This design was run with a modified .lib file in place of the original IHP SG13G2 PDK's. Gate delays, capacitances and power were changed (see the excerpt below), so these are not the results of the original IHP SG13G2. The PDK's .lef, .gds and wire RC files are unchanged.

--- config.mk ---
export PLATFORM = ihp-sg13g2
export DESIGN_NAME = seq_div
export DESIGN_NICKNAME = d
export VERILOG_FILES = /design/src/rtl/seq_div.sv
export SDC_FILE = /design/constraint.sdc
export NUM_CORES = 1
export LEC_CHECK = 0
export BUFFER_PORTS_ARGS = -buffer_cell sg13g2_buf_2
export CELL_PAD_IN_SITES_DETAIL_PLACEMENT = 0
export CELL_PAD_IN_SITES_GLOBAL_PLACEMENT = 2
export CORE_MARGIN = 20
export CORE_UTILIZATION = 35
export CTS_BUF_LIST = sg13g2_buf_4
export DETAILED_ROUTE_END_ITERATION = 10
export LIB_FILES = /design/modified/sg13g2_stdcell_typ_1p20V_25C.lib
export PLACE_DENSITY = 0.76
export SLEW_MARGIN = 25
export SYNTH_ARGS = -nofsm -noshare
export SYNTH_HDL_FRONTEND = slang
export SYNTH_SLANG_ARGS = --single-unit
export TNS_END_PERCENT = 5
--- constraint.sdc ---
create_clock -name clk -period 1.8 [get_ports clk]
set_input_delay 0.18 -clock clk [delete_from_list [all_inputs] [get_ports clk]]
set_output_delay 0.18 -clock clk [all_outputs]
set_load 0.05 [all_outputs]
--- src/rtl/seq_div.sv ---
// seq_div: iterative restoring divider, one trial subtraction per clock.
// Optional signed support is compiled in with `define DIV_SIGNED_EN.
module seq_div #(
  parameter int N = 32
) (
  input  logic         clk,
  input  logic         rst,
  input  logic         start,
  input  logic [N-1:0] A,
  input  logic [N-1:0] B,
  input  logic         sgn,
  output logic         busy,
  output logic         done,
  output logic [N-1:0] Q,
  output logic [N-1:0] R,
  output logic         DZ
);

  localparam int CW = $clog2(N);
  localparam logic [CW-1:0] LAST = CW'(N - 1);

`ifdef DIV_SIGNED_EN
  typedef enum logic [1:0] {IDLE = 2'd0, RUN = 2'd1, FIX = 2'd2, DONE = 2'd3} state_t;

  function automatic logic [N-1:0] negate(input logic [N-1:0] x);
    return ~x + {{(N-1){1'b0}}, 1'b1};
  endfunction
`else
  typedef enum logic [1:0] {IDLE = 2'd0, RUN = 2'd1, DONE = 2'd3} state_t;
`endif

  state_t         state_r, state_nxt_s;
  logic [CW-1:0]  cnt_r, cnt_nxt_s;
  logic [N-1:0]   p_r, p_nxt_s;
  logic [N-1:0]   qw_r, qw_nxt_s;
  logic [N-1:0]   d_r, d_nxt_s;
  logic           busy_r, busy_nxt_s;
  logic           done_r, done_nxt_s;
  logic [N-1:0]   q_r, q_nxt_s;
  logic [N-1:0]   r_r, r_nxt_s;
  logic           dz_r, dz_nxt_s;

  logic [N:0]     p_shift_s;
  logic [N:0]     trial_s;
  logic [N-1:0]   p_step_s;
  logic [N-1:0]   qw_step_s;
  logic [N-1:0]   a_mag_s;
  logic [N-1:0]   b_mag_s;

`ifdef DIV_SIGNED_EN
  logic           neg_q_r, neg_q_nxt_s;
  logic           neg_rem_r, neg_rem_nxt_s;
  logic           neg_q_in_s, neg_rem_in_s;

  // Operand magnitudes and result sign flags captured at acceptance
  always_comb begin
    a_mag_s      = (sgn && A[N-1]) ? negate(A) : A;
    b_mag_s      = (sgn && B[N-1]) ? negate(B) : B;
    neg_q_in_s   = sgn & (A[N-1] ^ B[N-1]);
    neg_rem_in_s = sgn & A[N-1];
  end
`else
  logic sgn_unused_s;
  assign a_mag_s      = A;
  assign b_mag_s      = B;
  assign sgn_unused_s = sgn;
`endif

  // One restoring step: shift in the next dividend bit and try to subtract the divisor
  always_comb begin
    p_shift_s = {p_r, qw_r[N-1]};
    trial_s   = p_shift_s - {1'b0, d_r};
    if (trial_s[N]) begin
      p_step_s  = p_shift_s[N-1:0];
      qw_step_s = {qw_r[N-2:0], 1'b0};
    end else begin
      p_step_s  = trial_s[N-1:0];
      qw_step_s = {qw_r[N-2:0], 1'b1};
    end
  end

  // Next-state and next-register logic for the control FSM and datapath
  always_comb begin
    state_nxt_s = state_r;
    cnt_nxt_s   = cnt_r;
    p_nxt_s     = p_r;
    qw_nxt_s    = qw_r;
    d_nxt_s     = d_r;
    busy_nxt_s  = 1'b0;
    done_nxt_s  = 1'b0;
    q_nxt_s     = q_r;
    r_nxt_s     = r_r;
    dz_nxt_s    = dz_r;
`ifdef DIV_SIGNED_EN
    neg_q_nxt_s   = neg_q_r;
    neg_rem_nxt_s = neg_rem_r;
`endif
    case (state_r)
      IDLE: begin
        if (start) begin
          p_nxt_s   = {N{1'b0}};
          cnt_nxt_s = {CW{1'b0}};
          qw_nxt_s  = a_mag_s;
          d_nxt_s   = b_mag_s;
          dz_nxt_s  = (B == {N{1'b0}});
`ifdef DIV_SIGNED_EN
          neg_q_nxt_s   = neg_q_in_s;
          neg_rem_nxt_s = neg_rem_in_s;
`endif
          // Zero divisor bypasses the iteration entirely
          if (B == {N{1'b0}}) begin
            state_nxt_s = DONE;
            done_nxt_s  = 1'b1;
            q_nxt_s     = {N{1'b1}};
            r_nxt_s     = A;
          end else begin
            state_nxt_s = RUN;
            busy_nxt_s  = 1'b1;
          end
        end else begin
          state_nxt_s = IDLE;
        end
      end
      RUN: begin
        p_nxt_s   = p_step_s;
        qw_nxt_s  = qw_step_s;
        cnt_nxt_s = cnt_r + CW'(1);
        if (cnt_r == LAST) begin
`ifdef DIV_SIGNED_EN
          state_nxt_s = FIX;
          busy_nxt_s  = 1'b1;
`else
          state_nxt_s = DONE;
          done_nxt_s  = 1'b1;
          q_nxt_s     = qw_step_s;
          r_nxt_s     = p_step_s;
`endif
        end else begin
          state_nxt_s = RUN;
          busy_nxt_s  = 1'b1;
        end
      end
`ifdef DIV_SIGNED_EN
      FIX: begin
        state_nxt_s = DONE;
        done_nxt_s  = 1'b1;
        q_nxt_s     = neg_q_r   ? negate(qw_r) : qw_r;
        r_nxt_s     = neg_rem_r ? negate(p_r)  : p_r;
      end
`endif
      DONE: begin
        state_nxt_s = IDLE;
      end
      default: begin
        state_nxt_s = IDLE;
      end
    endcase
  end

  // State and datapath registers with synchronous reset
  always_ff @(posedge clk) begin
    if (rst) begin
      state_r <= IDLE;
      cnt_r   <= {CW{1'b0}};
      p_r     <= {N{1'b0}};
      qw_r    <= {N{1'b0}};
      d_r     <= {N{1'b0}};
      busy_r  <= 1'b0;
      done_r  <= 1'b0;
      q_r     <= {N{1'b0}};
      r_r     <= {N{1'b0}};
      dz_r    <= 1'b0;
`ifdef DIV_SIGNED_EN
      neg_q_r   <= 1'b0;
      neg_rem_r <= 1'b0;
`endif
    end else begin
      state_r <= state_nxt_s;
      cnt_r   <= cnt_nxt_s;
      p_r     <= p_nxt_s;
      qw_r    <= qw_nxt_s;
      d_r     <= d_nxt_s;
      busy_r  <= busy_nxt_s;
      done_r  <= done_nxt_s;
      q_r     <= q_nxt_s;
      r_r     <= r_nxt_s;
      dz_r    <= dz_nxt_s;
`ifdef DIV_SIGNED_EN
      neg_q_r   <= neg_q_nxt_s;
      neg_rem_r <= neg_rem_nxt_s;
`endif
    end
  end

  assign busy = busy_r;
  assign done = done_r;
  assign Q    = q_r;
  assign R    = r_r;
  assign DZ   = dz_r;

endmodule

--- ihp-sg13g2_excerpts/config.mk ---
# Excerpt of ihp-sg13g2/config.mk
# The design's config.mk overrides what is set with ?=.
export DONT_USE_CELLS += \
sg13g2_lgcp_1 \
sg13g2_sighold \
sg13g2_slgcp_1 \
sg13g2_dfrbp_2
export IO_PLACER_V ?= Metal2
export IO_PLACER_H ?= Metal3
export MIN_ROUTING_LAYER    ?= Metal2
export MAX_ROUTING_LAYER    ?= Metal5
--- ihp-sg13g2_excerpts/tech.lef ---
# Excerpt of ihp-sg13g2/lef/sg13g2_tech.lef
LAYER Metal2
  TYPE ROUTING ;
  DIRECTION VERTICAL ;
  PITCH 0.48 ;
  WIDTH 0.20 ;
END Metal2
LAYER Metal3
  TYPE ROUTING ;
  DIRECTION HORIZONTAL ;
  PITCH 0.42 ;
  WIDTH 0.20 ;
END Metal3
LAYER Metal4
  TYPE ROUTING ;
  DIRECTION VERTICAL ;
  PITCH 0.48 ;
  WIDTH 0.20 ;
END Metal4
LAYER Metal5
  TYPE ROUTING ;
  DIRECTION HORIZONTAL ;
  PITCH 0.42 ;
  WIDTH 0.20 ;
END Metal5
# Excerpt of ihp-sg13g2/lef/sg13g2_stdcell.lef
SITE CoreSite
  CLASS CORE ;
  SIZE 0.48 BY 3.78 ;
END CoreSite
--- ihp-sg13g2_excerpts/setRC.tcl ---
# Excerpt of ihp-sg13g2/setRC.tcl
# Resistance in kohm and capacitance in pF, per um of wire. Final timing uses extracted values instead.
set_layer_rc -layer Metal2 -resistance 2.53519E-03 -capacitance 1.69121E-04
set_layer_rc -layer Metal3 -resistance 1.54329E-03 -capacitance 1.82832E-04
set_layer_rc -layer Metal4 -resistance 6.31424E-04 -capacitance 1.66454E-04
set_layer_rc -layer Metal5 -resistance 6.84051E-04 -capacitance 8.57431E-05
set_wire_rc -signal -resistance 2.07259E-03 -capacitance 1.73072E-04
set_wire_rc -clock -resistance 2.48603E-03 -capacitance 1.44812E-04
--- ihp-sg13g2_excerpts/modified/cells.lib ---
/* modified .lib: these are not the original PDK's values */
/* Excerpt of the modified library that the flow read. It holds, for a selection of cell families,
   the type with the most total area after synthesis of run 1. It also covers part of the worst
   setup path after layout of run 1. Delay tables are given for some arcs of that path, cut to the
   rows and columns near its slews and loads. Of an arc's conditions, only those that set its delay
   on the path are kept. The other tables are samples, cut to their first index points. Everything
   else is left out. */
/* /design/modified/sg13g2_stdcell_typ_1p20V_25C.lib (modified) */
library (sg13g2_stdcell_typ_1p20V_25C) {
  delay_model : table_lookup;
  capacitive_load_unit (1,pf);
  leakage_power_unit : "1pW";
  time_unit : "1ns";
  voltage_unit : "1V";
  input_threshold_pct_fall : 50;
  input_threshold_pct_rise : 50;
  nom_voltage : 1.2;
  output_threshold_pct_fall : 50;
  output_threshold_pct_rise : 50;
  slew_lower_threshold_pct_fall : 20;
  slew_lower_threshold_pct_rise : 20;
  slew_upper_threshold_pct_fall : 80;
  slew_upper_threshold_pct_rise : 80;
  power_lut_template (POWER_7x7ds1) {
    variable_1 : input_transition_time;
    variable_2 : total_output_net_capacitance;
  }
  lu_table_template (TIMING_DELAY_7x7ds1) {
    variable_1 : input_net_transition;
    variable_2 : total_output_net_capacitance;
  }
  power_lut_template (passive_POWER_7x1ds1) {
    variable_1 : input_transition_time;
  }
  cell (sg13g2_a21oi_1) {
    area : 9.072;
    cell_leakage_power : 114.477;
    pin (Y) {
      direction : "output";
      function : "!((A1*A2)+B1)";
    }
    pin (A1) {
      direction : "input";
      capacitance : 0.00213988;
    }
    pin (A2) {
      direction : "input";
      capacitance : 0.00216514;
    }
    pin (B1) {
      direction : "input";
      capacitance : 0.00204359;
    }
  }
  cell (sg13g2_a221oi_1) {
    area : 14.5152;
    pin (Y) {
      direction : "output";
      function : "!((A1*A2)+(B1*B2)+C1)";
      timing () {
        related_pin : "A1";
        timing_sense : negative_unate;
        timing_type : combinational;
        when : "(A2 * B1 * !B2 * !C1)";
        cell_rise (TIMING_DELAY_7x7ds1) {
          index_1 ("0.0966, 0.174");
          index_2 ("0.001, 0.0234");
          values ( \
            "0.0851363, 0.212814", \
            "0.0975309, 0.227274" \
          );
        }
      }
    }
    pin (A1) {
      direction : "input";
      capacitance : 0.00210625;
    }
    pin (A2) {
      direction : "input";
      capacitance : 0.00213175;
    }
    pin (B1) {
      direction : "input";
      capacitance : 0.00207642;
    }
    pin (B2) {
      direction : "input";
      capacitance : 0.00214462;
    }
    pin (C1) {
      direction : "input";
      capacitance : 0.00202769;
    }
  }
  cell (sg13g2_and2_1) {
    area : 9.072;
    cell_leakage_power : 209.167;
    pin (X) {
      direction : "output";
      function : "(A*B)";
      timing () {
        related_pin : "A";
        timing_sense : positive_unate;
        timing_type : combinational;
        cell_rise (TIMING_DELAY_7x7ds1) {
          index_1 ("0.0186, 0.0966, 0.174");
          index_2 ("0.001, 0.0234");
          values ( \
            "0.0609937, 0.124275", \
            "0.0906082, 0.154785", \
            "0.110042, 0.174979" \
          );
        }
      }
    }
    pin (A) {
      direction : "input";
      capacitance : 0.00211032;
    }
    pin (B) {
      direction : "input";
      capacitance : 0.00210498;
    }
  }
  cell (sg13g2_buf_1) {
    area : 7.2576;
    cell_leakage_power : 103.698;
    pin (X) {
      direction : "output";
      function : "A";
      timing () {
        related_pin : "A";
        timing_sense : positive_unate;
        timing_type : combinational;
        cell_fall (TIMING_DELAY_7x7ds1) {
          index_1 ("0.0186, 0.0966");
          index_2 ("0.001, 0.0234, 0.039");
          values ( \
            "0.0289841, 0.0593401, 0.0785257", \
            "0.0470147, 0.0781748, 0.0973968" \
          );
        }
      }
    }
    pin (A) {
      direction : "input";
      capacitance : 0.00183335;
    }
  }
  cell (sg13g2_dfrbpq_1) {
    area : 48.9888;
    cell_leakage_power : 612.619;
    pin (Q) {
      direction : "output";
      function : "IQ";
      timing () {
        related_pin : "CLK";
        timing_sense : non_unate;
        timing_type : rising_edge;
        cell_fall (TIMING_DELAY_7x7ds1) {
          index_1 ("0.0186, 0.0966");
          index_2 ("0.001, 0.0234");
          values ( \
            "0.129599, 0.175659", \
            "0.161191, 0.207357" \
          );
        }
      }
    }
    pin (CLK) {
      direction : "input";
      capacitance : 0.00279738;
      internal_power () {
        rise_power (passive_POWER_7x1ds1) {
          index_1 ("0.0186, 0.0966, 0.174");
          values ( \
            "0.0112677, 0.0108737, 0.0109006" \
          );
        }
      }
    }
    pin (D) {
      direction : "input";
      capacitance : 0.00143382;
    }
    pin (RESET_B) {
      direction : "input";
      capacitance : 0.00513753;
    }
    ff (IQ,IQN) {
      clear : "RESET_B'";
      clocked_on : "CLK";
      next_state : "D";
    }
  }
  cell (sg13g2_inv_1) {
    area : 5.4432;
    cell_leakage_power : 88.2045;
    pin (Y) {
      direction : "output";
      function : "!(A)";
      timing () {
        related_pin : "A";
        timing_sense : negative_unate;
        timing_type : combinational;
        cell_rise (TIMING_DELAY_7x7ds1) {
          index_1 ("0.0186, 0.0966");
          index_2 ("0.001, 0.0234");
          values ( \
            "0.0141896, 0.0585789", \
            "0.027485, 0.0878915" \
          );
        }
      }
    }
    pin (A) {
      direction : "input";
      capacitance : 0.00212191;
    }
  }
  cell (sg13g2_mux2_1) {
    area : 18.144;
    cell_leakage_power : 251.266;
    pin (X) {
      direction : "output";
      function : "(!S*A0)+(S*A1)";
      timing () {
        related_pin : "A0";
        timing_sense : positive_unate;
        timing_type : combinational;
        cell_rise (TIMING_DELAY_7x7ds1) {
          index_1 ("0.0186, 0.0966, 0.174");
          index_2 ("0.001, 0.0234, 0.039");
          values ( \
            "0.0598771, 0.1134, 0.147043", \
            "0.0867929, 0.140568, 0.174284", \
            "0.105109, 0.159561, 0.193385" \
          );
        }
      }
    }
    pin (A0) {
      direction : "input";
      capacitance : 0.00216883;
    }
    pin (A1) {
      direction : "input";
      capacitance : 0.00225;
    }
    pin (S) {
      direction : "input";
      capacitance : 0.00393924;
    }
  }
  cell (sg13g2_nand2_1) {
    area : 7.2576;
    cell_leakage_power : 100.745;
    pin (Y) {
      direction : "output";
      function : "!(A*B)";
      internal_power () {
        related_pin : "B";
        rise_power (POWER_7x7ds1) {
          index_1 ("0.0186, 0.0966, 0.174");
          index_2 ("0.001, 0.0234");
          values ( \
            "0.00166879, 0.00179501", \
            "0.00153828, 0.00167855", \
            "0.00163781, 0.0016258" \
          );
        }
      }
    }
    pin (A) {
      direction : "input";
      capacitance : 0.00277049;
    }
    pin (B) {
      direction : "input";
      capacitance : 0.002859;
    }
  }
  cell (sg13g2_nand2b_2) {
    area : 14.5152;
    pin (Y) {
      direction : "output";
      function : "!(!A_N*B)";
      timing () {
        related_pin : "B";
        timing_sense : negative_unate;
        timing_type : combinational;
        cell_rise (TIMING_DELAY_7x7ds1) {
          index_1 ("0.0186, 0.0966");
          index_2 ("0.001, 0.0468");
          values ( \
            "0.0192313, 0.0821841", \
            "0.036733, 0.12277" \
          );
        }
      }
    }
    pin (A_N) {
      direction : "input";
      capacitance : 0.00211169;
    }
    pin (B) {
      direction : "input";
      capacitance : 0.00539103;
    }
  }
  cell (sg13g2_nor2_1) {
    area : 7.2576;
    cell_leakage_power : 77.1189;
    pin (Y) {
      direction : "output";
      function : "!(A+B)";
      internal_power () {
        related_pin : "B";
        rise_power (POWER_7x7ds1) {
          index_1 ("0.0186, 0.0966, 0.174");
          index_2 ("0.001, 0.0234");
          values ( \
            "0.00225438, 0.00267604", \
            "0.00217019, 0.00242041", \
            "0.00232571, 0.00239808" \
          );
        }
      }
    }
    pin (A) {
      direction : "input";
      capacitance : 0.00228051;
    }
    pin (B) {
      direction : "input";
      capacitance : 0.00218929;
    }
  }
  cell (sg13g2_nor3_1) {
    area : 9.072;
    pin (Y) {
      direction : "output";
      function : "!(A+B+C)";
      timing () {
        related_pin : "A";
        timing_sense : negative_unate;
        timing_type : combinational;
        cell_rise (TIMING_DELAY_7x7ds1) {
          index_1 ("0.174, 0.3294, 0.6408");
          index_2 ("0.001, 0.0234");
          values ( \
            "0.0601142, 0.165588", \
            "0.0707008, 0.18565", \
            "0.0830703, 0.219255" \
          );
        }
      }
    }
    pin (A) {
      direction : "input";
      capacitance : 0.00225823;
    }
    pin (B) {
      direction : "input";
      capacitance : 0.00226669;
    }
    pin (C) {
      direction : "input";
      capacitance : 0.00217407;
    }
  }
  cell (sg13g2_o21ai_1) {
    area : 9.072;
    cell_leakage_power : 153.234;
    pin (Y) {
      direction : "output";
      function : "!((A1+A2)*B1)";
      timing () {
        related_pin : "A1";
        timing_sense : negative_unate;
        timing_type : combinational;
        cell_fall (TIMING_DELAY_7x7ds1) {
          index_1 ("0.0186, 0.0966, 0.174");
          index_2 ("0.001, 0.0234");
          values ( \
            "0.0250251, 0.0763474", \
            "0.0395346, 0.0953397", \
            "0.0485384, 0.111401" \
          );
        }
      }
    }
    pin (A1) {
      direction : "input";
      capacitance : 0.00266352;
    }
    pin (A2) {
      direction : "input";
      capacitance : 0.00263907;
    }
    pin (B1) {
      direction : "input";
      capacitance : 0.00253561;
    }
  }
  cell (sg13g2_or2_1) {
    area : 9.072;
    pin (X) {
      direction : "output";
      function : "(A+B)";
      timing () {
        related_pin : "A";
        timing_sense : positive_unate;
        timing_type : combinational;
        cell_rise (TIMING_DELAY_7x7ds1) {
          index_1 ("0.0966, 0.174");
          index_2 ("0.001, 0.0234");
          values ( \
            "0.0916598, 0.156827", \
            "0.115147, 0.181167" \
          );
        }
      }
    }
    pin (A) {
      direction : "input";
      capacitance : 0.00167875;
    }
    pin (B) {
      direction : "input";
      capacitance : 0.00156204;
    }
  }
  cell (sg13g2_or3_1) {
    area : 12.7008;
    cell_leakage_power : 146.308;
    pin (X) {
      direction : "output";
      function : "(A+B+C)";
    }
    pin (A) {
      direction : "input";
      capacitance : 0.00176408;
    }
    pin (B) {
      direction : "input";
      capacitance : 0.00171879;
    }
    pin (C) {
      direction : "input";
      capacitance : 0.00163409;
    }
  }
  cell (sg13g2_tiehi) {
    area : 7.2576;
    cell_leakage_power : 64.4534;
    pin (L_HI) {
      direction : "output";
      function : "1";
    }
  }
  cell (sg13g2_xnor2_1) {
    area : 14.5152;
    cell_leakage_power : 268.778;
    pin (Y) {
      direction : "output";
      function : "!(A^B)";
      timing () {
        related_pin : "B";
        timing_sense : positive_unate;
        timing_type : combinational;
        when : "A";
        cell_fall (TIMING_DELAY_7x7ds1) {
          index_1 ("0.0186, 0.0966, 0.174");
          index_2 ("0.001, 0.0234, 0.039");
          values ( \
            "0.0568325, 0.12892, 0.179181", \
            "0.0821268, 0.156121, 0.206556", \
            "0.0985509, 0.173459, 0.223877" \
          );
        }
      }
    }
    pin (A) {
      direction : "input";
      capacitance : 0.00550935;
    }
    pin (B) {
      direction : "input";
      capacitance : 0.00498654;
    }
  }
}
Results with the modified .lib:
== Word-level counts from Yosys, hierarchy flattened ==
Cells that the tools add are included.

* Add/subtract/negate cells: 2
* Equality and inequality tests: 5
* Mux-type cells: 28
* Reductions and logical operators: 6

{| class="wikitable"
|+ Operator list
! cell !! count
|-
| 32-bit two-way mux || 9
|-
| 32-bit case mux with 2 select lines || 4
|-
| 33-bit by 32-bit subtractor with 33-bit output || 1
|-
| 32-bit zero test || 1
|-
| 5-bit case mux with 2 select lines || 1
|-
| 1-bit two-way mux || 7
|-
| 2-bit two-way mux || 3
|-
| 2-bit inequality test (second input constant) || 3
|-
| 5-bit by 1-bit adder with 5-bit output (second input constant) || 1
|-
| 5-bit equality test (second input constant) || 1
|-
| 5-bit two-way mux || 1
|-
| 1-bit case mux with 2 select lines || 2
|-
| 2-bit case mux with 2 select lines || 1
|-
| 2-bit AND reduction || 2
|-
| 4-bit AND reduction || 1
|-
| 2-bit by 1-bit equality test with 1-bit output (second input constant) || 1
|-
| 2-bit zero test || 1
|-
| 2-bit nonzero test || 1
|}

* Register bits: 170
* Word-level logic and storage cells: 51

== Logic depth before layout (Yosys ltp) ==
Gate-level depths: netlist of run 1.

* Depth in word-level cells: 4
* Depth in mapped cells: 16
* Depth with buffers taken out: 12

== Least setup slack after synthesis of run 1 ==
No wires, ideal clock.

* Path type: reg-to-reg
* Start: register p_r[9]
* End: register r_r[28], in the netlist R[28]
* Setup time: 0.098 ns
* Arrival: 1.292 ns
* Data required time: 1.702 ns
* Path slack: 0.410 ns
* Stages on the path, launching flop included: 16
* Buffers on the path: 3
* Period minus slack after synthesis: 1.390 ns
* Cells stage by stage: dfrbpq_1 > buf_2 > nor2b_1 > or4_1 > nor4_2 > nand4_1 > and4_1 > buf_4 > nand4_1 > a21o_2 > nand3_1 > buf_4 > a221oi_1 > nand3b_1 > mux2_1 > a21oi_2

* Longest elaborated chain between the ends: 4

{| class="wikitable"
|+ Ends and longest elaborated chain
! element !! line !! RTL
|-
| start: declaration || 34 || <nowiki>logic [N-1:0] p_r, p_nxt_s;</nowiki>
|-
| start signal: assignment || 165 || <nowiki>p_r <= {N{1'b0}};</nowiki>
|-
| start signal: assignment || 180 || <nowiki>p_r <= p_nxt_s;</nowiki>
|-
| 33-bit by 32-bit subtractor with 33-bit output || 72 || <nowiki>trial_s = p_shift_s - {1'b0, d_r};</nowiki>
|-
| 32-bit two-way mux || 73 || <nowiki>if (trial_s[N]) begin</nowiki>
|-
| 32-bit two-way mux || 128 || <nowiki>if (cnt_r == LAST) begin</nowiki>
|-
| 32-bit case mux with 2 select lines || 98 || <nowiki>case (state_r)</nowiki>
|-
| end signal: assignment || 171 || <nowiki>r_r <= {N{1'b0}};</nowiki>
|-
| end signal: assignment || 186 || <nowiki>r_r <= r_nxt_s;</nowiki>
|-
| end: declaration || 40 || <nowiki>logic [N-1:0] r_r, r_nxt_s;</nowiki>
|}

Every way passes these cells. The select of a mux whose other input is x is not followed.
A chain may end at the register's enable or synchronous reset.

== Worst setup path after layout of run 1 ==
* Start: register p_r[7]
* End: register r_r[29], in the netlist R[29]

Same word-level chain as after synthesis.

== Use of the excerpt's cells after synthesis of run 1 ==
{| class="wikitable"
|+ Instances and area
! cell type !! count !! area (sq um)
|-
| dfrbpq_1 || 169 || 8279.1
|-
| nor2_1 || 164 || 1190.2
|-
| nand2_1 || 133 || 965.3
|-
| nor3_1 || 95 || 861.8
|-
| a21oi_1 || 94 || 852.8
|-
| buf_1 || 113 || 820.1
|-
| mux2_1 || 36 || 653.2
|-
| o21ai_1 || 67 || 607.8
|-
| xnor2_1 || 40 || 580.6
|-
| a221oi_1 || 28 || 406.4
|-
| and2_1 || 43 || 390.1
|-
| inv_1 || 40 || 217.7
|-
| nand2b_2 || 4 || 58.1
|-
| or3_1 || 4 || 50.8
|-
| or2_1 || 4 || 36.3
|-
| tiehi || 1 || 7.3
|-
| other types (19) || 277 || 2982.2
|-
| total || 1312 || 18959.8
|}

== Worst setup path after layout of run 1, arc by arc ==
Extracted parasitics: loads include the wires, and delays are computed at the effective capacitance, not at the whole load.

* Path type: reg-to-reg
* Launch clock arrival: 0.1910 ns

{| class="wikitable"
|+ Arcs
! cell type !! arc !! edges !! input wire delay (ns) !! input transition (ns) !! fanout !! load (pF) !! cell delay (ns) !! arrival at the output (ns)
|-
| dfrbpq_1 || CLK to Q || rise to fall || 0.0000 || 0.0266 || 2 || 0.0081 || 0.1474 || 0.3385
|-
| buf_1 || A to X || fall to fall || 0.0000 || 0.0284 || 5 || 0.0246 || 0.0630 || 0.4016
|-
| nand2b_2 || B to Y || fall to rise || 0.0002 || 0.0453 || 3 || 0.0118 || 0.0420 || 0.4438
|-
| nand4_1 || B to Y || rise to fall || 0.0001 || 0.0387 || 3 || 0.0162 || 0.1895 || 0.6334
|-
| nor3_1 || A to Y || fall to rise || 0.0001 || 0.1946 || 3 || 0.0145 || 0.1257 || 0.7592
|-
| or2_1 || A to X || rise to rise || 0.0002 || 0.1112 || 1 || 0.0028 || 0.1013 || 0.8608
|-
| a221oi_1 || A2 to Y || rise to fall || 0.0000 || 0.0247 || 1 || 0.0181 || 0.0847 || 0.9454
|-
| o21ai_1 || A1 to Y || fall to rise || 0.0004 || 0.0932 || 5 || 0.0254 || 0.1448 || 1.0906
|-
| a22oi_1 || A1 to Y || rise to fall || 0.0004 || 0.1488 || 6 || 0.0311 || 0.1507 || 1.2417
|-
| a221oi_1 || A1 to Y || fall to rise || 0.0011 || 0.1302 || 1 || 0.0039 || 0.1070 || 1.3498
|-
| nand3b_1 || A_N to Y || rise to rise || 0.0000 || 0.0740 || 1 || 0.0058 || 0.0880 || 1.4378
|-
| o21ai_1 || A1 to Y || rise to fall || 0.0001 || 0.0513 || 1 || 0.0079 || 0.0475 || 1.4854
|-
| xnor2_1 || B to Y || fall to fall || 0.0001 || 0.0356 || 2 || 0.0196 || 0.1223 || 1.6078
|-
| a221oi_1 || A2 to Y || fall to rise || 0.0004 || 0.1036 || 1 || 0.0052 || 0.1185 || 1.7267
|}

* Arrival: 1.7267 ns
* Data required time: 1.8792 ns
* Path slack: 0.1525 ns

Results with the modified .lib:
==> results.json, run 1 <==
{
  "grtUsagemetal4": 0,
  "grt_remaining_overflow": 0,
  "syn_avg_cell_area_um2": 14.5,
  "p_clk_frac": 0.196,
  "ys_ff_latch": 169,
  "via_per_inst": 5.61,
  "std_cell_rows": 60,
  "antenna_left": 0,
  "timing.fmax_ghz": 0.607,
  "wl_metal3_mm": 19.5,
  "power.switching_w": 0.00356,
  "min_period_ps": 1650,
  "critPathMaxStageDelay_ps": 190,
  "synth.distinct_cells": 35,
  "relSlewSlack": 0.893,
  "cp_top_family": "compound AO/OA/AOI/OAI gates",
  "path_clk_slew_ps": 30,
  "syn_area_um2": 19000,
  "syn_inst": 1312,
  "grt_pass1_wl_mm": 69.1,
  "cp-start-kind": "flop",
  "core_area_um2": 52700,
  "crit_fanout": 6,
  "swShare": 0.287,
  "fp.dieW_um": 273,
  "fin_worst_hold_slack_ps": 77.4,
  "port_buffers": 133,
  "powerDensity_nw_per_um2": 558,
  "top_usage_layer": "Metal2",
  "cts_tree": "done",
  "grtUsagemetal2": 0.204,
  "min_period_over_period": 0.915,
  "die_h_um": 273,
  "ir_drop_uv": 11600,
  "grt_use_metal3": 0.126,
  "path_depth": 13,
  "clk_latency_ps": 190,
  "grt_pass1_vias": 10100,
  "end_kind": "flop",
  "cts.sinks": 169,
  "rsz0062_at_grt": "yes",
  "r2r_slack_ps": 150,
  "p_int_w": 0.00885,
  "hpwl_mm": 36.7,
  "root_buffer": "buf_4",
  "dp_slack_ps": 162,
  "vias": 9466,
  "fin_skew_ps": 6.79,
  "cts_hold_buffers": 0,
  "setup_ws_ps": 152,
  "crit_path_end": "R[29]",
  "syn_to_final_growth_pct": 17.3,
  "hold_depth": 2,
  "arrival_ps": 1730,
  "nNetsFinal": 1748,
  "dieArea_um2": 74400,
  "report.final.slew_viol_count": 0,
  "cts_buffers": 49,
  "place_area_um2": 21400,
  "hp-class": "input port to flop",
  "seqPwrFrac": 0.465,
  "setup_violations": 0,
  "tapCellCount": 0,
  "dr.pass1.iters": 5,
  "p_leak_nw": 2160,
  "path_buf_inv": 1,
  "final_area_um2": 22200,
  "hold_viol_final": 0,
  "cts_resized": 0,
  "route.detailed.drc": 0,
  "drive_gt1_frac": 0.120,
  "worstRegToRegCells": 13,
  "wl_metal4_um": 691,
  "status": "complete, but fails checks",
  "critPathLaunch": "p_r[7]",
  "start_util": 0.360,
  "cap_violations": 0,
  "timing.rr.start": "p_r[7]",
  "crit_required_ps": 1880,
  "path_class": "flop to flop",
  "diodes": 0,
  "wl_metal2_mm": 25.0,
  "wl_per_cell_um": 26.8,
  "slowest_stage": "nand4_1",
  "post-cts-setup-buffers": 0,
  "drtIter0Drc": 369,
  "pwr-share-comb": 0.339,
  "clockBufferDepth": 3,
  "yosys_warnings": 1,
  "htreeDepth": 5,
  "gp_congestion": 0.510,
  "worstReg2RegEnd": "R[29]",
  "path_cells": "buf_1 > nand2b_2 > nand4_1 > nor3_1 > or2_1 > a221oi_1 > o21ai_1 > a22oi_1 > a221oi_1 > nand3b_1 > o21ai_1 > xnor2_1 > a221oi_1",
  "antenna_found_initial": 0,
  "ys_seq_area_frac": 0.437,
  "violations": "max-fanout violations",
  "wirelength_mm": 45.2,
  "drv_fanout": 1,
  "ios": 135,
  "grt_max_degree": 17,
  "cp_common_cell": "a221oi_1",
  "grtUsageTotal": 0.0804,
  "tightest_slew_ps": 267
}
## synthesized netlist by cell type
master | count | share of area
dfrbpq_1 | 169 | 0.44
and4_1 | 3 | 0.0023
nand2_1 | 133 | 0.051
nand2_2 | 2 | 0.0011
xnor2_1 | 40 | 0.031
nor2_1 | 164 | 0.063
a21oi_2 | 2 | 0.0015
tiehi | 1 | 0.00038
nand4_1 | 15 | 0.0086
buf_4 | 7 | 0.0054
a221oi_1 | 28 | 0.021
a21oi_1 | 94 | 0.045
a21o_2 | 1 | 0.00077
nand3_1 | 62 | 0.030
o21ai_1 | 67 | 0.032
a22oi_1 | 17 | 0.0097
a21o_1 | 24 | 0.016
and2_1 | 43 | 0.021
or4_1 | 3 | 0.0023
nor4_1 | 15 | 0.0086
buf_1 | 113 | 0.043
mux2_1 | 36 | 0.034
nand2b_1 | 35 | 0.017
nor3_1 | 95 | 0.045
xor2_1 | 13 | 0.010
and3_1 | 21 | 0.014
buf_8 | 2 | 0.0025
buf_2 | 9 | 0.0043
or2_1 | 4 | 0.0019
nand3b_1 | 5 | 0.0033
nand2b_2 | 4 | 0.0031
or3_1 | 4 | 0.0027
nor2b_1 | 40 | 0.019
inv_1 | 40 | 0.011
nor4_2 | 1 | 0.0011
## power by group through the flow
stage                     logic, W  clock network [W]  registers [W]
final                      0.00421            0.00244        0.00577
after floorplan            0.00306                  0        0.00570
after global routing       0.00471            0.00266        0.00579
after global placement     0.00420                  0        0.00581
after CTS                  0.00423            0.00249        0.00577
after detailed placement   0.00421                  0        0.00581
## worst min path at each step
stage	from	to	slack, ps
after floorplan	qw_r[0]	qw_r[1]	200
after global placement	Q[28]	Q[28]	210
after detailed placement	Q[15]	Q[15]	210
after CTS	rst	d_r[17]	60
after global routing	rst	d_r[17]	40
final	rst	d_r[16]	80
## placed cells by master, fill, tap and decap left out, types with 13 or more instances in the layout
| cell | n |
|---|---|
| dfrbpq_1 | 169 |
| tiehi | 169 |
| nor2_1 | 164 |
| buf_1 | 146 |
| buf_2 | 134 |
| nand2_1 | 133 |
| nor3_1 | 95 |
| a21oi_1 | 94 |
| o21ai_1 | 67 |
| nand3_1 | 62 |
| buf_4 | 58 |
| and2_1 | 43 |
| nor2b_1 | 40 |
| inv_1 | 40 |
| xnor2_1 | 40 |
| mux2_1 | 36 |
| nand2b_1 | 35 |
| a221oi_1 | 28 |
| a21o_1 | 24 |
| and3_1 | 21 |
| a22oi_1 | 17 |
| nand4_1 | 15 |
| nor4_1 | 15 |
| xor2_1 | 13 |
## per-layer routing
metal | part of all wire | vias up
Metal1 | - | 5163
Metal2 | 0.55 | 4190
Metal3 | 0.43 | 113
Metal4 | 0.015 | 0
Metal5 | 0 | -
## flip-flops by register name (all words and copies together) (netlist names), 2 cells and up
register	cells
state_r	2
R	32
d_r	32
qw_r	32
cnt_r	5
Q	32
p_r	32
## cell families after synthesis
group                     share of synthesized area
xor gates and xnor gates                     0.0406
and+or+nand+nor                               0.294
buffers and inverters                        0.0669
AOI/OAI and AO/OA                             0.127
muxes                                        0.0345
DFF                                           0.437
other                                      0.000383
## through the flow
| stage | TNS (ps) | power [W] | utilization | cells |
|---|---|---|---|---|
| floorplan | 0 | 0.00876 | - | 1480 |
| global placement | 0 | 0.0100 | 0.406 | 1629 |
| detailed placement | 0 | 0.0100 | 0.406 | 1629 |
| CTS | 0 | 0.0125 | 0.422 | 1687 |
| global route | -3.75 | 0.0132 | 0.422 | 1687 |
| finish | 0 | 0.0124 | 0.422 | 1687 |
## cell type report
cell class / count / area (um2)
fill: 3468 / 30400
sequential: 169 / 8280
inverter: 40 / 218
tie: 169 / 1230
clock buffer: 58 / 842
timing repair buffer: 280 / 2280
multi-input combinational: 971 / 9410
Note: power is estimated with default switching activity, not from simulation.
==> inputs of run 2 (changes only) <==
--- a/config.mk
+++ b/config.mk
@@ -13,7 +13,7 @@
 export CTS_BUF_LIST = sg13g2_buf_4
 export DETAILED_ROUTE_END_ITERATION = 10
 export LIB_FILES = /design/modified/sg13g2_stdcell_typ_1p20V_25C.lib
-export PLACE_DENSITY = 0.76
+export PLACE_DENSITY_LB_ADDON = 0.1
 export SLEW_MARGIN = 25
 export SYNTH_ARGS = -nofsm -noshare
 export SYNTH_HDL_FRONTEND = slang
==> constraint.sdc (replaced) <==
create_clock -name clk -period 1.8 [get_ports clk]
set_input_delay 0.36 -clock clk [delete_from_list [all_inputs] [get_ports clk]]
set_output_delay 0.36 -clock clk [all_outputs]
set_load 0.05 [all_outputs]
Results with the modified .lib:
==> results.json, run 2 (synthesis gave the netlist of run 1 again) <==
{
  "htreeDepth": 5,
  "hp-class": "flop to flop",
  "clockBufferDepth": 3,
  "cts_resized": 0,
  "power.switching_w": 0.00354,
  "tapCellCount": 0,
  "post-cts-setup-buffers": 0,
  "arrival_ps": 1750,
  "core_area_um2": 52700,
  "fp.dieW_um": 273,
  "setup_ws_ps": 145,
  "ios": 135,
  "hold_end": "Q[27]",
  "min_period_over_period": 0.919,
  "vias": 9431,
  "nNetsFinal": 1749,
  "end_kind": "flop",
  "antenna_found_initial": 0,
  "syn_to_final_growth_pct": 17.4,
  "violations": "max-fanout violations",
  "report.final.slew_viol_count": 0,
  "grt_max_degree": 17,
  "dieArea_um2": 74400,
  "cts_tree": "done",
  "wl_per_cell_um": 27.4,
  "worstRegToRegCells": 14,
  "cts_buffers": 49,
  "min_period_ps": 1650,
  "seq_area_um2": 8280,
  "swShare": 0.287,
  "ir_drop_uv": 19200,
  "critPathMaxStageDelay_ps": 210,
  "seqPwrFrac": 0.468,
  "grt_pass1_vias": 10200,
  "relSlewSlack": 0.919,
  "cp_common_cell": "nand4_1",
  "cp-start-kind": "flop",
  "r2r_slack_ps": 150,
  "dr.pass1.iters": 5,
  "crit_required_ps": 1890,
  "hp-start": "Q[27]",
  "fin_skew_ps": 8.80,
  "fin_tns_setup_ps": 0,
  "antenna_left": 0,
  "drive_gt1_frac": 0.121,
  "drtIter0Drc": 443,
  "crit_fanout": 6,
  "setup_violations": 0,
  "std_cell_rows": 60,
  "hold_depth": 2,
  "fillCellCount": 3451,
  "hold_viol_final": 0,
  "die_h_um": 273,
  "p_clk_frac": 0.200,
  "dp_slack_ps": 166,
  "drv_fanout": 1,
  "cts.sinks": 169,
  "gp_congestion": 0.511,
  "route.detailed.drc": 0,
  "worstReg2RegEnd": "R[22]",
  "via_per_inst": 5.59,
  "tightest_slew_ps": 202,
  "fin_worst_hold_slack_ps": 212,
  "p_int_w": 0.00879,
  "timing.fmax_ghz": 0.604,
  "grt_remaining_overflow": 0,
  "grtUsageTotal": 0.0824,
  "root_buffer": "buf_4",
  "path_cells": "nand2b_1 > nand4_1 > nor4_2 > nand4_1 > and4_1 > buf_1 > nand3_1 > nand4_1 > nand2_1 > nand2_2 > or4_1 > nand4_1 > buf_1 > a21o_1",
  "p_leak_nw": 2170,
  "diodes": 0,
  "port_buffers": 133,
  "clk_latency_ps": 190,
  "path_class": "flop to flop",
  "path_clk_slew_ps": 30,
  "status": "complete, but fails checks",
  "powerDensity_nw_per_um2": 554,
  "cap_violations": 0,
  "hpwl_mm": 37.4,
  "slowest_stage": "dfrbpq_1",
  "pwr-share-comb": 0.332,
  "grt_pass1_wl_mm": 70.9,
  "timing.rr.start": "p_r[7]",
  "final_cell_mix": "169 x dfrbpq_1, 169 x tiehi, 164 x nor2_1, 145 x buf_1, 136 x buf_2",
  "multiInputGateArea_um2": 9410,
  "cts_hold_buffers": 0,
  "cp_top_family": "simple AND/OR/NAND/NOR gates",
  "wirelength_mm": 46.2,
  "path_buf_inv": 2,
  "rsz0062_at_grt": "no",
  "start_util": 0.360
}
run 2: cell types whose count changed in the layout (fill, tap and decap cells not counted), sizes merged:
cell and change:
buf +1
run 2: how the worst max path moves through the flow:
stage	start	end	slack, ps	cells after the start
6_report	p_r[7]	R[22]	150	14
5_1_grt	p_r[7]	p_r[3]	20	13
4_1_cts	d_r[10]	R[29]	150	15
3_5_place_dp	p_r[9]	R[29]	170	15
3_3_place_gp	B[31]	Q[6]	160	14
2_1_floorplan	p_r[9]	R[28]	410	15
run 2: metal layers:
metal	track usage	vias to the layer above	wire (um)
Metal5	0	-	4
Metal4	0	4	626
Metal3	0.131	103	19900
Metal2	0.207	4167	25700
Metal1	-	5157	-
run 2: metrics by stage:
step / util / cell area (um2) / instances / total power (W)
floorplan: - / 20200 / 1480 / 0.00876
global placement: 0.406 / 21400 / 1630 / 0.00993
detailed placement: 0.406 / 21400 / 1630 / 0.00994
CTS: 0.422 / 22300 / 1688 / 0.0124
global route: 0.422 / 22300 / 1688 / 0.0131
finish: 0.422 / 22300 / 1688 / 0.0123
run 2: worst reg2reg max path: stages (launching register included):
cell      delay, ps
dfrbpq_1        210
nand2b_1         90
nand4_1         160
nor4_2          100
nand4_1         140
and4_1          140
buf_1            60
nand3_1          50
nand4_1         160
nand2_1          90
nand2_2          60
or4_1           160
nand4_1          50
buf_1            40
a21o_1           50
run 2: power groups by stage:
| stage | Sequential [W] | Combinational, W | Clock (W) |
|---|---|---|---|
| after detailed placement | 0.00582 | 0.00412 | 0 |
| after global routing | 0.00580 | 0.00462 | 0.00269 |
| final | 0.00578 | 0.00409 | 0.00246 |
| after floorplan | 0.00570 | 0.00306 | 0 |
| after CTS | 0.00578 | 0.00414 | 0.00252 |
| after global placement | 0.00582 | 0.00412 | 0 |
run 2: final cells by class:
type / instances / share of cell area
Multi-Input combinational cell: 971 / 0.423
Sequential cell: 169 / 0.372
Timing Repair Buffer: 281 / 0.103
Inverter: 40 / 0.00978
Tie cell: 169 / 0.0551
Clock buffer: 58 / 0.0378
==> inputs of run 3 (changes only) <==
--- a/config.mk
+++ b/config.mk
@@ -8,6 +8,7 @@
 export BUFFER_PORTS_ARGS = -buffer_cell sg13g2_buf_2
 export CELL_PAD_IN_SITES_DETAIL_PLACEMENT = 0
 export CELL_PAD_IN_SITES_GLOBAL_PLACEMENT = 2
+export CORE_ASPECT_RATIO = 0.9
 export CORE_MARGIN = 20
 export CORE_UTILIZATION = 35
 export CTS_BUF_LIST = sg13g2_buf_4
Results with the modified .lib:
==> results.json, run 3 (synthesis gave the netlist of run 1 again) <==
{
  "status": "complete, but fails checks",
  "violations": "max-fanout violations",
  "drive_gt1_frac": 0.125,
  "fin_tns_setup_ps": 0,
  "grt_remaining_overflow": 0,
  "end_kind": "flop",
  "port_buffers": 133,
  "grtUsagemetal2": 0.194,
  "vias": 9427,
  "start_util": 0.359,
  "min_period_over_period": 0.912,
  "final_common_cell": "tiehi",
  "drtIter0Drc": 376,
  "grt_pass1_vias": 10100,
  "clockBufferDepth": 3,
  "crit_fanout": 6,
  "route.detailed.drc": 0,
  "std_cell_rows": 57,
  "fin_worst_hold_slack_ps": 211,
  "ir_drop_uv": 10100,
  "fillCellCount": 3440,
  "dieArea_um2": 74400,
  "grt_pass1_wl_mm": 69.3,
  "hpwl_mm": 36.9,
  "die_h_um": 261,
  "wirelength_mm": 45.3,
  "arrival_ps": 1740,
  "drv_fanout": 1,
  "timing.rr.start": "d_r[11]",
  "core_area_um2": 52700,
  "min_period_ps": 1640,
  "nNetsFinal": 1754,
  "place_area_um2": 21400,
  "clk_latency_ps": 200,
  "dr.pass1.iters": 4,
  "antenna_found_initial": 0,
  "timing.fmax_ghz": 0.609,
  "hold_viol_final": 0,
  "fin_skew_ps": 9.37,
  "cts_hold_buffers": 0,
  "cap_violations": 0,
  "wl_per_cell_um": 26.7,
  "hp-class": "flop to flop",
  "cts_tree": "done",
  "r2r_slack_ps": 160,
  "hold_depth": 2,
  "diodes": 0,
  "cp-start-kind": "flop",
  "worstRegToRegCells": 14,
  "path_clk_slew_ps": 30,
  "grtUsageTotal": 0.0799,
  "gp_congestion": 0.522,
  "crit_required_ps": 1900,
  "fp.dieW_um": 285,
  "report.final.slew_viol_count": 0,
  "root_buffer": "buf_4",
  "seq_area_um2": 8280,
  "utilization": 0.423,
  "antenna_left": 0,
  "hp-start": "Q[14]",
  "final_area_um2": 22300,
  "multiInputGateArea_um2": 9410,
  "wl_metal3_mm": 19.9,
  "final_cell_mix": "169 x tiehi, 168 x dfrbpq_1, 164 x nor2_1, 145 x buf_1, 141 x buf_2",
  "ios": 135,
  "grt_max_degree": 17,
  "syn_to_final_growth_pct": 17.6,
  "cts.sinks": 169,
  "wl_metal4_um": 600,
  "path_class": "flop to flop",
  "rsz0062_at_grt": "no",
  "htreeDepth": 5,
  "hold_end": "Q[14]",
  "cts_buffers": 49,
  "wl_metal2_mm": 24.8,
  "p_leak_nw": 2170,
  "grt_use_metal3": 0.130,
  "top_usage_layer": "Metal2",
  "tightest_slew_ps": 192,
  "via_per_inst": 5.57,
  "tapCellCount": 0,
  "relSlewSlack": 0.924,
  "setup_violations": 0,
  "worstReg2RegEnd": "R[22]",
  "powerDensity_nw_per_um2": 552,
  "grtUsagemetal4": 0.00144
}
run 3: changes by cell type in the layout (fill, tap and decap cells not counted), sizes merged:
cell	change
buf	+5
run 3: how the worst max path moves through the flow:
stage	to	slack, ps	startpoint	depth (start not counted)
6_report	R[22]	160	d_r[11]	14
3_3_place_gp	R[10]	160	p_r[9]	14
3_5_place_dp	R[5]	120	p_r[9]	14
2_1_floorplan	R[28]	410	p_r[9]	15
4_1_cts	R[10]	110	p_r[9]	14
5_1_grt	R[10]	10	d_r[10]	14
run 3: power by group:
group / internal, W / switching [W]
combinational: 0.00180 / 0.00232
clock: 0.00143 / 0.000990
sequential: 0.00560 / 0.000177
total: 0.00883 / 0.00348
run 3: final cells by class:
class / instances / area share
multi-input combinational: 971 / 0.422
sequential: 169 / 0.371
timing repair buffer: 286 / 0.105
tie: 169 / 0.0550
clock buffer: 58 / 0.0377
inverter: 40 / 0.00976
run 3: metrics by stage:
stage                     power, W  setup slack [ps]  std cells
after floorplan            0.00876               410       1480
after global placement     0.00994               162       1633
after detailed placement   0.00995               117       1633
after CTS                   0.0124               107       1691
after global routing        0.0131              10.1       1693
final                       0.0123               158       1693
run 3: timing repair:
item,CTS,global route
setup buffers,0,2
gates resized for setup,0,2
endpoints found under the setup margin,0,9
run 3: critical path, cell delays in order, from the launching register on:
cell and delay (ps):
dfrbpq_1 180, nor2b_1 50, or4_1 230, nor4_2 100
nand4_1 130, and4_2 130, buf_1 50, nand3_1 60
nand4_1 160, nand2_1 90, nand2_2 60, or4_1 160
nand4_1 60, buf_1 40, a21o_1 50
run 3: routing by layer:
| layer | part of all wire | vias up |
|---|---|---|
| Metal3 | 0.44 | 95 |
| Metal1 | - | 5169 |
| Metal2 | 0.55 | 4163 |
| Metal5 | 0 | - |
| Metal4 | 0.013 | 0 |
